<file path="src/rtl/snake_item_gen_if.sv">
// Request, occupancy-query and result signals between the game logic and
// the item placement generator.
interface snake_item_gen_if;
  logic        i_Start;
  logic        i_Seed_Load;
  logic [15:0] i_Seed;
  logic        i_Occ_Valid;
  logic        i_Occupied;
  logic        o_Query_Valid;
  logic [5:0]  o_Query_x;
  logic [5:0]  o_Query_y;
  logic [5:0]  o_Item_x;
  logic [5:0]  o_Item_y;
  logic        o_Done;
  logic        o_Busy;
  logic        o_Fail;

  // Game side: issues requests, answers occupancy queries.
  modport master (
    output i_Start, i_Seed_Load, i_Seed, i_Occ_Valid, i_Occupied,
    input  o_Query_Valid, o_Query_x, o_Query_y, o_Item_x, o_Item_y,
           o_Done, o_Busy, o_Fail
  );

  // Generator side.
  modport slave (
    input  i_Start, i_Seed_Load, i_Seed, i_Occ_Valid, i_Occupied,
    output o_Query_Valid, o_Query_x, o_Query_y, o_Item_x, o_Item_y,
           o_Done, o_Busy, o_Fail
  );
endinterface

</file>
<file path="src/rtl/snake_item_gen.sv">
// Snake item placement generator: draws candidates from a 16-bit Fibonacci
// LFSR, rejects cells outside the playfield or occupied by the snake, and
// reports the accepted cell (or a failure once the retry budget is spent).
module snake_item_gen #(
  parameter int XSIZE   = 48,   // max valid x, range 1..XSIZE
  parameter int YSIZE   = 63,   // max valid y, range 1..YSIZE (<= 63)
  parameter int MAX_TRY = 255   // rejections allowed before failing (1..255)
) (
  input  logic              i_Clk,
  input  logic              i_Rst,   // asynchronous, active-low
  snake_item_gen_if.slave   bus
);

  typedef enum logic [1:0] {IDLE, GEN, QUERY, DONE} state_t;

  localparam logic [15:0] SEED_DEFAULT = 16'hACE1;
  localparam logic [5:0]  X_MAX        = 6'(XSIZE);
  localparam logic [5:0]  Y_MAX        = 6'(YSIZE);
  localparam logic [7:0]  TRY_LIMIT    = 8'(MAX_TRY);

  state_t      state;
  logic [15:0] lfsr;
  logic [7:0]  try_cnt;

  logic [15:0] lfsr_next;
  logic [5:0]  cand_x;
  logic [5:0]  cand_y;
  logic        in_range;
  logic [7:0]  try_inc;
  logic        last_try;

  // Taps x^16+x^14+x^13+x^11+1, shifting the feedback in at the bottom.
  assign lfsr_next = {lfsr[14:0], lfsr[15] ^ lfsr[13] ^ lfsr[12] ^ lfsr[10]};
  assign cand_x    = lfsr_next[5:0];
  assign cand_y    = lfsr_next[11:6];
  // Coordinate 0 is the NULL cell, so it is never a legal placement.
  assign in_range  = (cand_x != 6'd0) && (cand_x <= X_MAX) &&
                     (cand_y != 6'd0) && (cand_y <= Y_MAX);
  assign try_inc   = try_cnt + 8'd1;
  assign last_try  = (try_inc == TRY_LIMIT);

  // Request FSM with LFSR, retry counter and all registered outputs.
  always_ff @(posedge i_Clk or negedge i_Rst) begin
    if (!i_Rst) begin
      // NOTE: the LFSR resets to a non-zero seed; an all-zero LFSR would lock up.
      state             <= IDLE;
      lfsr              <= SEED_DEFAULT;
      try_cnt           <= 8'd0;
      bus.o_Query_Valid <= 1'b0;
      bus.o_Query_x     <= 6'd0;
      bus.o_Query_y     <= 6'd0;
      bus.o_Item_x      <= 6'd0;
      bus.o_Item_y      <= 6'd0;
      bus.o_Done        <= 1'b0;
      bus.o_Busy        <= 1'b0;
      bus.o_Fail        <= 1'b0;
    end else begin
      // NOTE: non-blocking everywhere here, so every branch reads the
      // pre-edge values of state, lfsr and try_cnt regardless of order.
      bus.o_Done <= 1'b0;
      case (state)
        IDLE: begin
          // A seed loaded alongside i_Start is what GEN advances from next.
          if (bus.i_Seed_Load)
            lfsr <= (bus.i_Seed == 16'd0) ? SEED_DEFAULT : bus.i_Seed;
          if (bus.i_Start) begin
            try_cnt    <= 8'd0;
            bus.o_Fail <= 1'b0;
            bus.o_Busy <= 1'b1;
            state      <= GEN;
          end
        end

        GEN: begin
          lfsr          <= lfsr_next;
          bus.o_Query_x <= cand_x;
          bus.o_Query_y <= cand_y;
          if (in_range) begin
            bus.o_Query_Valid <= 1'b1;
            state             <= QUERY;
          end else begin
            try_cnt <= try_inc;
            if (last_try) begin
              bus.o_Fail <= 1'b1;
              bus.o_Done <= 1'b1;
              state      <= DONE;
            end
          end
        end

        QUERY: begin
          // Query stays up with a stable candidate until the game answers.
          if (bus.i_Occ_Valid) begin
            bus.o_Query_Valid <= 1'b0;
            if (!bus.i_Occupied) begin
              bus.o_Item_x <= bus.o_Query_x;
              bus.o_Item_y <= bus.o_Query_y;
              bus.o_Done   <= 1'b1;
              state        <= DONE;
            end else begin
              try_cnt <= try_inc;
              if (last_try) begin
                bus.o_Fail <= 1'b1;
                bus.o_Done <= 1'b1;
                state      <= DONE;
              end else begin
                state <= GEN;
              end
            end
          end
        end

        DONE: begin
          bus.o_Busy <= 1'b0;
          state      <= IDLE;
        end

        default: state <= IDLE;
      endcase
    end
  end

endmodule

</file>
<file path="src/flat_wrapper.sv">
// flat-port wrapper written by rule: the top's interface ports become plain ports
module snake_item_gen_flat 
#(
  parameter int XSIZE   = 48,                                 
  parameter int YSIZE   = 63,                                         
  parameter int MAX_TRY = 255                                                
)
  (i_Clk, i_Rst, bus_i_Start, bus_i_Seed_Load, bus_i_Seed, bus_i_Occ_Valid, bus_i_Occupied, bus_o_Query_Valid, bus_o_Query_x, bus_o_Query_y, bus_o_Item_x, bus_o_Item_y, bus_o_Done, bus_o_Busy, bus_o_Fail);
  snake_item_gen_if bus_i ();
  input  logic i_Clk;
  input  logic i_Rst;
  input wire logic [$bits(bus_i.i_Start)-1:0] bus_i_Start;
  input wire logic [$bits(bus_i.i_Seed_Load)-1:0] bus_i_Seed_Load;
  input wire logic [$bits(bus_i.i_Seed)-1:0] bus_i_Seed;
  input wire logic [$bits(bus_i.i_Occ_Valid)-1:0] bus_i_Occ_Valid;
  input wire logic [$bits(bus_i.i_Occupied)-1:0] bus_i_Occupied;
  output wire logic [$bits(bus_i.o_Query_Valid)-1:0] bus_o_Query_Valid;
  output wire logic [$bits(bus_i.o_Query_x)-1:0] bus_o_Query_x;
  output wire logic [$bits(bus_i.o_Query_y)-1:0] bus_o_Query_y;
  output wire logic [$bits(bus_i.o_Item_x)-1:0] bus_o_Item_x;
  output wire logic [$bits(bus_i.o_Item_y)-1:0] bus_o_Item_y;
  output wire logic [$bits(bus_i.o_Done)-1:0] bus_o_Done;
  output wire logic [$bits(bus_i.o_Busy)-1:0] bus_o_Busy;
  output wire logic [$bits(bus_i.o_Fail)-1:0] bus_o_Fail;
  assign bus_i.i_Start = bus_i_Start;
  assign bus_i.i_Seed_Load = bus_i_Seed_Load;
  assign bus_i.i_Seed = bus_i_Seed;
  assign bus_i.i_Occ_Valid = bus_i_Occ_Valid;
  assign bus_i.i_Occupied = bus_i_Occupied;
  assign bus_o_Query_Valid = bus_i.o_Query_Valid;
  assign bus_o_Query_x = bus_i.o_Query_x;
  assign bus_o_Query_y = bus_i.o_Query_y;
  assign bus_o_Item_x = bus_i.o_Item_x;
  assign bus_o_Item_y = bus_i.o_Item_y;
  assign bus_o_Done = bus_i.o_Done;
  assign bus_o_Busy = bus_i.o_Busy;
  assign bus_o_Fail = bus_i.o_Fail;
  snake_item_gen #(.XSIZE(XSIZE), .YSIZE(YSIZE), .MAX_TRY(MAX_TRY)) u_core (.i_Clk(i_Clk), .i_Rst(i_Rst), .bus(bus_i));
endmodule
</file>
<file path="config.mk">
export PLATFORM = asap7
export DESIGN_NAME = snake_item_gen_flat
export DESIGN_NICKNAME = d
export VERILOG_FILES = /design/src/rtl/snake_item_gen_if.sv /design/src/rtl/snake_item_gen.sv /design/src/flat_wrapper.sv
export SDC_FILE = /design/constraint.sdc
export NUM_CORES = 1
export LEC_CHECK = 0
export CORE_MARGIN = 0.5
export CORE_UTILIZATION = 40
export CORNER = BC
export DETAILED_ROUTE_END_ITERATION = 8
export DONT_BUFFER_PORTS = 1
export GPL_TIMING_DRIVEN = 0
export PLACE_DENSITY = 0.63
export SKIP_CTS_REPAIR_TIMING = 1
export SLEW_MARGIN = 20
export SYNTH_ARGS = -nofsm -noshare
export SYNTH_HDL_FRONTEND = slang
export SYNTH_SLANG_ARGS = --single-unit
</file>
<file path="constraint.sdc">
# times in ps, capacitances in fF
create_clock -name i_Clk -period 210 [get_ports i_Clk]
set_input_delay 10.5 -clock i_Clk [delete_from_list [all_inputs] [get_ports i_Clk]]
set_output_delay 10.5 -clock i_Clk [all_outputs]
set_load 1 [all_outputs]
</file>
==> key figures, run 1 <==
Clock network
  • CTS tree: built
  • Clock insertion delay at the later pin of the skew report: 45 ps
  • CTS Sinks: 54
  • Root Buffer: BUFx2
  • CTS Buf Count: 5
  • Clock transition at path regs: 39 ps
  • Clk buf depth: 2
  • CTS H-tree depth: 2

Yosys
  • Synth Instances: 310
  • Synth Register Bits: 54
  • Largest cells by area after synthesis: DFFASRHQNx1, OA21x2, AO21x1
  • Post-synth top area share: 47.1%
  • Post-synth top flop: DFFASRHQNx1
  • Post-synth ARST share: 100%
  • Post-Syn Area: 43.4 um2
  • Area leader, netlist: DFFASRHQNx1
  • Ys Warns: 1
  • Mapped Avg Cell Area: 0.140 um2
  • Register area share after synthesis: 47.1%
  • Post-synth cell types: 36

Cells and area
  • ANT cells: 0
  • Area growth, synth to finish: 20.0%
  • Seq. cell area: 20.5 um2
  • Multi-input gate area: 19.0 um2
  • Ratio of cells with drive above 1 in the final layout: 34.2%
  • Final nets: 439
  • Commonest non-fill, non-tap cells in the layout: BUFx2, INVx1, DFFASRHQNx1, TIEHIx1, OA21x2
  • Filler cells: 608
  • Layout Cells excl Fill: 494
  • Commonest non-fill, non-tap cell in the layout: BUFx2

Critical path
  • Data arrival time of the worst path: 248 ps
  • Crit path max fanout: 9
  • R2R setup slack: 6 ps
  • Critical R2R Launch: u_core.lfsr[13]
  • FF-to-FF path depth: 5
  • CP endpoint kind: flop
  • Startpoint Class: flop
  • Worst EP required: 253 ps
  • R2R Path End: u_core.try_cnt[1]
  • WS Path Type: flop to flop

Die
  • Die area: 130 um2
  • Starting Density: 40.8%
  • Die Y: 11.4 um
  • Ports: 50
  • DIE WIDTH: 11.4 um
  • Core Region: 106 um2
  • Rows: 38

Pwr
  • PwrDens: 39,500 nW/um2
  • Peak VDD IR: 11.1 mV
  • Leakage power: 24.2 nW

Route
  • Pre-antenna DRT Iters: 3
  • DRC: 0
  • WL M3: 451 um
  • Post-route ant nets: 0
  • 1st-iter DRT viols: 72
  • Routed via count: 3,260
  • Vias per Instance: 6.60
  • WL M2: 342 um
  • Post-Route WL: 912 um
  • M4 wire len: 93 um
  • Average wire per standard cell: 1.85 um

STA
  • RSZ-0062 raised after global routing: no
  • Tightest Pin Transition: 183 ps
  • Relative slew slack: 42.7%
  • Max Slew Vio Count: 0
  • Setup Viol. Count Final: 0
  • Clock skew: 4.87 ps
  • Min Tclk post-route: 204 ps
  • Highest Clock Rate: 4.90 GHz
  • Hold WS: -4.26 ps
  • Period utilisation layout: 97.2%
  • Final TNS setup: 0 ps
  • Hold Fails Final Rpt: 7

Place
  • I/O Buffers: 0
  • Hpwl dp: 657 um
  • Total placed cells including tap cells: 439
  • GPL Wtd Cong: 0.524

Run
  • Max-Cap Viols: 0

Global routing
  • GR peak layer: M2
  • Pin count of the biggest net entering global routing: 55
  • M2 Usage GRT: 18.1%
  • GRT overflow: 0
  • Tot GR Track Use: 8.27%
  • Vias in the first global route: 2,755
  • First-pass GRT wire length: 1400 um
  • Global routing usage on M4: 3.85%
  • M3 Use GR: 16.1%

Worst hold path
  • Hold Crit Class: primary input to asynchronous set/reset pin

Outcome
  • Status: finished with violations
  • Failing checks: negative hold slack
## per-layer routing
metal,vias to the layer above,share of wire (%)
M3,173,49
M5,0,2.6
M4,26,10
M7,-,0
M2,1838,38
M6,0,0
M1,1223,-
## state kept, by name, summed over array words and instances (netlist names)
register                  cells
u_core.try_cnt                8
u_core.bus.o_Query_x          6
u_core.bus.o_Item_y           6
u_core.bus.o_Item_x           6
u_core.bus.o_Query_y          6
u_core.bus.o_Fail             1
u_core.bus.o_Busy             1
u_core.bus.o_Query_Valid      1
u_core.state                  2
u_core.bus.o_Done             1
u_core.lfsr                  16
## worst max-delay path by stage
stage | from | endpoint | slack [ps] | cells after the start
after floorplan | u_core.lfsr[13] | u_core.try_cnt[3] | 20 | 6
after global placement | u_core.state[0] | u_core.try_cnt[1] | 8 | 5
after detailed placement | u_core.state[0] | u_core.try_cnt[3] | 10 | 5
after CTS | u_core.state[0] | u_core.try_cnt[4] | 0.8 | 5
after global routing | u_core.lfsr[13] | u_core.try_cnt[1] | 1 | 5
final | u_core.lfsr[13] | u_core.try_cnt[1] | 6 | 5
## synthesized netlist by cell type, types with 4 or more instances
cell type and instances:
AND2x2 5, NOR2x1 11, AO32x1 6, AO33x2 5, AO21x1 28, NAND2x1 10, BUFx2 13, AND3x1 14
INVx1 55, DFFASRHQNx1 54, OR4x1 4, OR5x1 4, OR3x1 14, OA21x2 41, AO221x1 6
## where the power goes
part	switching, mW	internal (mW)	leakage, nW
Combinational	0.589	0.575	17.6
Sequential	0.100	0.613	6.22
Clock	0.136	0.0459	0.446
## area by class of cell
class	count	share of cell area, %
buffer	17	2.88
clock buffer	5	0.699
clock inverter	3	0.559
inverter	57	4.84
multi-input combinational	181	36.4
sequential	54	39.3
tap	76	4.25
tie	54	4.53
timing repair buffer	47	6.60
## worst max-delay path: stages (launching register included)
cell and delay, ps:
DFFASRHQNx1 58, XOR2x1 24, XNOR2x2 31, OA33x2 32, AND2x2 23, AO33x2 31
## logic make-up after synthesis
logic type / count (synthesis) / share of synthesized area (%)
simple gates: 72 / 15.4
compound gates: 102 / 25.5
other cells: 1 / 0.101
buf+inv: 74 / 9.26
flops: 54 / 47.1
xor+xnor: 7 / 2.65
## per-stage QoR
stage	power, mW	hold slack (ps)	utilization (%)	instance area, um2	worst slack [ps]
finish	2.06	-4.26	49.0	52.1	5.79
global route	2.14	-2.68	49.0	52.1	1.05
CTS	2.00	-59.5	45.7	48.6	0.785
detailed placement	1.82	-5.08	45.1	48.0	10.2
global placement	1.81	-4.07	45.1	48.0	7.71
floorplan	1.69	-15.3	-	45.8	20.0
Power figures use the tool's default switching activity.
==> inputs of run 2 (changes only) <==
--- a/config.mk
+++ b/config.mk
@@ -5,13 +5,16 @@
 export SDC_FILE = /design/constraint.sdc
 export NUM_CORES = 1
 export LEC_CHECK = 0
+export CORE_ASPECT_RATIO = 1.1
 export CORE_MARGIN = 0.5
 export CORE_UTILIZATION = 40
 export CORNER = BC
+export CTS_CLUSTER_SIZE = 14
 export DETAILED_ROUTE_END_ITERATION = 8
 export DONT_BUFFER_PORTS = 1
 export GPL_TIMING_DRIVEN = 0
 export PLACE_DENSITY = 0.63
+export RECOVER_POWER = 25
 export SKIP_CTS_REPAIR_TIMING = 1
 export SLEW_MARGIN = 20
 export SYNTH_ARGS = -nofsm -noshare
==> run 2 against run 1 <==
Effect of this change: the flow still finishes with violations (negative hold slack); register-to-register slack is essentially flat; combinational power about the same; global-route usage is 0.064 points higher; cell count shrank 0.40%; maximum frequency is 0.11% lower; sequential cell count did not move; first-iteration DRC count grew 36%; largest cell class unchanged.
==> key figures, run 2 (synthesized netlist as in run 1, its figures left out) <==
Outcome
  • Status: finished with violations
  • Failing checks: negative hold slack

Worst hold path
  • Hold Crit Class: primary input to asynchronous set/reset pin

Clock network
  • CTS H-tree depth: 2
  • Root Buffer: BUFx4
  • CTS Buf Count: 5
  • Clock transition at path regs: 23 ps
  • CTS tree: built
  • Clock insertion delay at the later pin of the skew report: 46 ps
  • Clk buf depth: 2
  • CTS Sinks: 54

Route
  • DRC: 0
  • Routed via count: 3,270
  • 1st-iter DRT viols: 98
  • Vias per Instance: 6.65
  • Pre-antenna DRT Iters: 4
  • Post-route ant nets: 0
  • M4 wire len: 89 um
  • WL M2: 325 um
  • Post-Route WL: 876 um
  • WL M3: 444 um
  • Average wire per standard cell: 1.78 um

Critical path
  • Data arrival time of the worst path: 246 ps
  • Startpoint Class: flop
  • Critical path buffers and inverters: 1
  • Crit path max fanout: 9
  • Slowest cell delay on critical path: 56 ps
  • Worst EP required: 251 ps
  • Top delay family on crit path: compound AO/OA/AOI/OAI gates
  • R2R setup slack: 6 ps
  • CP endpoint kind: flop
  • Cell Chain, Critical Path: INVx2 > NAND2x1 > OA33x2 > AND2x2 > AO33x2
  • Slowest CP cell: DFFASRHQNx1
  • WS Path Type: flop to flop

STA
  • Worst setup margin: 5.56 ps
  • Hold WS: -9.44 ps
  • Clock skew: 4.16 ps
  • RSZ-0062 raised after global routing: no
  • Min Tclk post-route: 204 ps
  • Tightest Pin Transition: 209 ps
  • Relative slew slack: 34.6%
  • Period utilisation layout: 97.4%
  • Highest Clock Rate: 4.89 GHz
  • Final TNS setup: 0 ps
  • Setup Viol. Count Final: 0
  • Max Slew Vio Count: 0
  • Hold Fails Final Rpt: 7

Die
  • Ports: 50
  • Rows: 40
  • Core Region: 107 um2
  • Starting Density: 40.7%
  • Die area: 130 um2
  • Die Y: 11.9 um
  • DIE WIDTH: 10.9 um

Cells and area
  • Commonest non-fill, non-tap cells in the layout: INVx1, BUFx2, DFFASRHQNx1, TIEHIx1, OA21x2
  • Post-layout util: 49.0%
  • Ratio of cells with drive above 1 in the final layout: 33.0%
  • Layout Cells excl Fill: 492
  • Finished Cell Area: 52.3 um2
  • Top flop regs: u_core.lfsr: 16 flops, u_core.try_cnt: 8 flops
  • Largest register FFs: 16
  • Commonest non-fill, non-tap cell in the layout: INVx1
  • Register bank with the most flops: u_core.lfsr
  • Area growth, synth to finish: 20.5%
  • Filler cells: 580
  • Final nets: 433
  • ANT cells: 0

Pwr
  • PwrDens: 39,500 nW/um2
  • Leakage power: 24.0 nW
  • Peak VDD IR: 10.8 mV
  • Tot Pwr: 2.06 mW

Global routing
  • GRT overflow: 0
  • GR peak layer: M2
  • Tot GR Track Use: 8.34%
  • Pin count of the biggest net entering global routing: 55
  • M2 Usage GRT: 18.4%
  • Vias in the first global route: 2,860
  • First-pass GRT wire length: 1380 um
  • M3 Use GR: 17.7%
  • Global routing usage on M4: 2.80%

Place
  • GPL Wtd Cong: 0.546
  • Placed Area: 48.1 um2
  • Total placed cells including tap cells: 443
  • Place WS: 10.7 ps
  • Hpwl dp: 651 um
  • I/O Buffers: 0

Run
  • Max-Cap Viols: 0
-- run 2: cell count changes in the layout (fill, tap and decap cells not counted) --
cell,delta
BUFx4,+5
BUFx2,-10
INVx4,-1
INVx5,-1
CKINVDCx5p33,+2
NAND2x2,-1
NAND2x1,+1
BUFx3,-1
-- run 2: per-layer routing --
metal | vias to the layer above | part of all wire, %
M3 | 214 | 51
M4 | 27 | 10
M5 | 0 | 1.9
M6 | 0 | 0
M2 | 1818 | 37
M7 | - | 0
M1 | 1211 | -
-- run 2: cell type report --
cell class                      instances  area, um2  share of cell area (%)
Multi-Input combinational cell        181       18.9                    36.1
Sequential cell                        54       20.5                    39.1
Timing Repair Buffer                   41       2.99                    5.71
Tap cell                               80       2.33                    4.46
Tie cell                               54       2.36                    4.51
Clock inverter                          3      0.744                    1.42
Clock buffer                            5      0.510                   0.975
Buffer                                 17       1.50                    2.87
Inverter                               57       2.52                    4.82
-- run 2: final timing paths --
| kind | depth (start not counted) | from | to |
|---|---|---|---|
| max in group asynchronous | 1 | i_Rst | u_core.lfsr[15] |
| min in group i_Clk | 4 | bus_i_Seed[10] | u_core.lfsr[10] |
| worst max-delay path | 5 | u_core.state[0] | u_core.try_cnt[6] |
| worst max register to register | 5 | u_core.state[0] | u_core.try_cnt[6] |
| worst min-delay path | 1 | i_Rst | u_core.try_cnt[7] |
| worst min register to register | 1 | u_core.bus.o_Query_Valid | u_core.bus.o_Query_Valid |
-- run 2: worst register-to-register path: cells and delay by family (launching register included) --
| kind | cells | stage delay, ps |
|---|---|---|
| AOI/OAI and AO/OA | 2 | 70 |
| DFF | 1 | 56 |
| and+or+nand+nor | 2 | 51 |
| buffers and inverters | 1 | 25 |
-- run 2: power by group --
part	switching [mW]	leakage, nW	total [mW]	internal [mW]
Sequential	0.102	6.22	0.715	0.613
Combinational	0.580	17.2	1.14	0.556
Clock	0.143	0.650	0.214	0.0717
Total	0.824	24.0	2.06	1.24
==> inputs of run 3 (changes only) <==
--- a/config.mk
+++ b/config.mk
@@ -5,15 +5,15 @@
 export SDC_FILE = /design/constraint.sdc
 export NUM_CORES = 1
 export LEC_CHECK = 0
+export BUFFER_PORTS_ARGS = -buffer_cell BUFx4_ASAP7_75t_R
 export CORE_ASPECT_RATIO = 1.1
 export CORE_MARGIN = 0.5
 export CORE_UTILIZATION = 40
 export CORNER = BC
 export CTS_CLUSTER_SIZE = 14
 export DETAILED_ROUTE_END_ITERATION = 8
-export DONT_BUFFER_PORTS = 1
 export GPL_TIMING_DRIVEN = 0
-export PLACE_DENSITY = 0.63
+export PLACE_DENSITY = 0.67
 export RECOVER_POWER = 25
 export SKIP_CTS_REPAIR_TIMING = 1
 export SLEW_MARGIN = 20
==> run 3 against run 2 <==
Effect of this change: the flow now finishes without violations; first-iteration DRC count decreased by 12%; sequential power hardly changed; largest cell class unchanged; maximum frequency is 1.1% higher; clock skew fell by 0.28 ps; non-clock buffer count is 20 higher; core utilization increased by 2.5 points; global-route usage rose by 0.21 points; register-to-register slack improved by 2 ps; count of clock-buffer cells in the layout unchanged; setup slack improved by 2.2 ps.
==> key figures, run 3 (synthesized netlist as in run 1, its figures left out) <==
Route
  • Vias per Instance: 6.44
  • WL M3: 459 um
  • M4 wire len: 75 um
  • Average wire per standard cell: 1.74 um
  • DRC: 0
  • Pre-antenna DRT Iters: 4
  • Routed via count: 3,298
  • Post-route ant nets: 0
  • Post-Route WL: 891 um
  • WL M2: 339 um
  • 1st-iter DRT viols: 86

Critical path
  • Data arrival time of the worst path: 236 ps
  • Critical R2R Launch: u_core.state[1]
  • Critical Path Start: u_core.state[1]
  • R2R Path End: u_core.try_cnt[5]
  • Crit path to: u_core.try_cnt[5]
  • Startpoint Class: flop
  • FF-to-FF path depth: 7
  • Worst EP required: 243 ps
  • WS Path Type: flop to flop
  • Crit path max fanout: 10
  • CP endpoint kind: flop
  • R2R setup slack: 8 ps

Cells and area
  • Ratio of cells with drive above 1 in the final layout: 36.3%
  • Largest register FFs: 16
  • Commonest non-fill, non-tap cell in the layout: INVx1
  • Finished Cell Area: 55.0 um2
  • Area growth, synth to finish: 26.7%
  • Top flop regs: u_core.lfsr: 16 flops, u_core.try_cnt: 8 flops
  • ANT cells: 0
  • Register bank with the most flops: u_core.lfsr
  • Final nets: 453
  • Commonest non-fill, non-tap cells in the layout: INVx1, DFFASRHQNx1, TIEHIx1

Global routing
  • M3 Use GR: 18.1%
  • First-pass GRT wire length: 1420 um
  • M2 Usage GRT: 19.5%
  • Pin count of the biggest net entering global routing: 55
  • GR peak layer: M2
  • GRT overflow: 0
  • Tot GR Track Use: 8.54%
  • Vias in the first global route: 3,056
  • Global routing usage on M4: 2.07%

Die
  • Rows: 40
  • Starting Density: 40.7%
  • Core Region: 107 um2
  • Ports: 50
  • DIE WIDTH: 10.9 um
  • Die area: 130 um2
  • Die Y: 11.9 um

STA
  • Hold Fails Final Rpt: 0
  • Final TNS setup: 0 ps
  • Tightest Pin Transition: 116 ps
  • Highest Clock Rate: 4.94 GHz
  • Min Tclk post-route: 202 ps
  • Relative slew slack: 63.7%
  • Clock skew: 3.88 ps
  • RSZ-0062 raised after global routing: no
  • Period utilisation layout: 96.3%
  • Max Slew Vio Count: 0
  • Setup Viol. Count Final: 0

Run
  • Max-Cap Viols: 0

Clock network
  • CTS H-tree depth: 2
  • CTS Sinks: 54
  • CTS tree: built
  • Clock insertion delay at the later pin of the skew report: 46 ps
  • CTS Buf Count: 5
  • Clock transition at path regs: 24 ps
  • Clk buf depth: 2
  • Root Buffer: BUFx4

Outcome
  • Status: finished clean

Pwr
  • Leakage power: 26.7 nW
  • PwrDens: 40,300 nW/um2
  • Peak VDD IR: 10.1 mV

Place
  • Hpwl dp: 657 um
  • I/O Buffers: 48
  • Placed Area: 53.0 um2
  • GPL Wtd Cong: 0.521

Worst hold path
  • Hold Crit Class: primary input to flop
==> run 3: worst min-delay path by stage <==
stage / cells past startpoint / end / slack (ps) / start
2_1_floorplan: 0 / u_core.lfsr[0] / -15 / i_Rst
3_3_place_gp: 1 / u_core.lfsr[8] / 33 / i_Rst
3_5_place_dp: 1 / u_core.lfsr[8] / 33 / i_Rst
4_1_cts: 1 / u_core.lfsr[8] / -19 / i_Rst
5_1_grt: 4 / u_core.bus.o_Done / 0.2 / bus_i_Occ_Valid
6_report: 4 / u_core.bus.o_Done / 2 / bus_i_Occ_Valid
==> run 3: where the power goes <==
| part | switching, mW | internal [mW] |
|---|---|---|
| combinational | 0.605 | 0.685 |
| sequential | 0.103 | 0.612 |
| clock | 0.143 | 0.0723 |
==> run 3: metrics by stage <==
step	setup WS, ps	hold slack, ps	total power, mW	cells	util, %
floorplan	20.0	-15.3	1.69	363	-
global placement	7.68	33.4	1.99	491	49.6
detailed placement	6.93	33.2	2.01	491	49.6
CTS	1.14	-19.1	2.21	499	50.6
global route	2.92	0.241	2.30	512	51.6
finish	7.72	2.08	2.22	512	51.6
==> run 3: metal layers <==
metal  vias up  share of wire (%)
M1        1250                  -
M2        1828                 38
M3         193                 52
M4          27                8.4
M5           0                1.9
M6           0                  0
M7           -                  0
==> run 3: final cells by class <==
type / count / area [um2]
repair buffers: 61 / 5.82
clock inverters: 3 / 0.554
well taps: 80 / 2.33
plain buffers: 17 / 1.50
fillers: 578 / 51.7
multi-input cells: 181 / 19.0
flip-flops and latches: 54 / 20.5
clock buffers: 5 / 0.510
tie cells: 54 / 2.36
inverters: 57 / 2.52
==> run 3: critical path, cell delays in order (launching register included) <==
cell and delay (ps):
DFFASRHQNx1 50, BUFx4f 23, NAND2x2 8, OA211x2 27, BUFx6f 15, AOI211x1 25, AND3x1 23, AO32x1 18
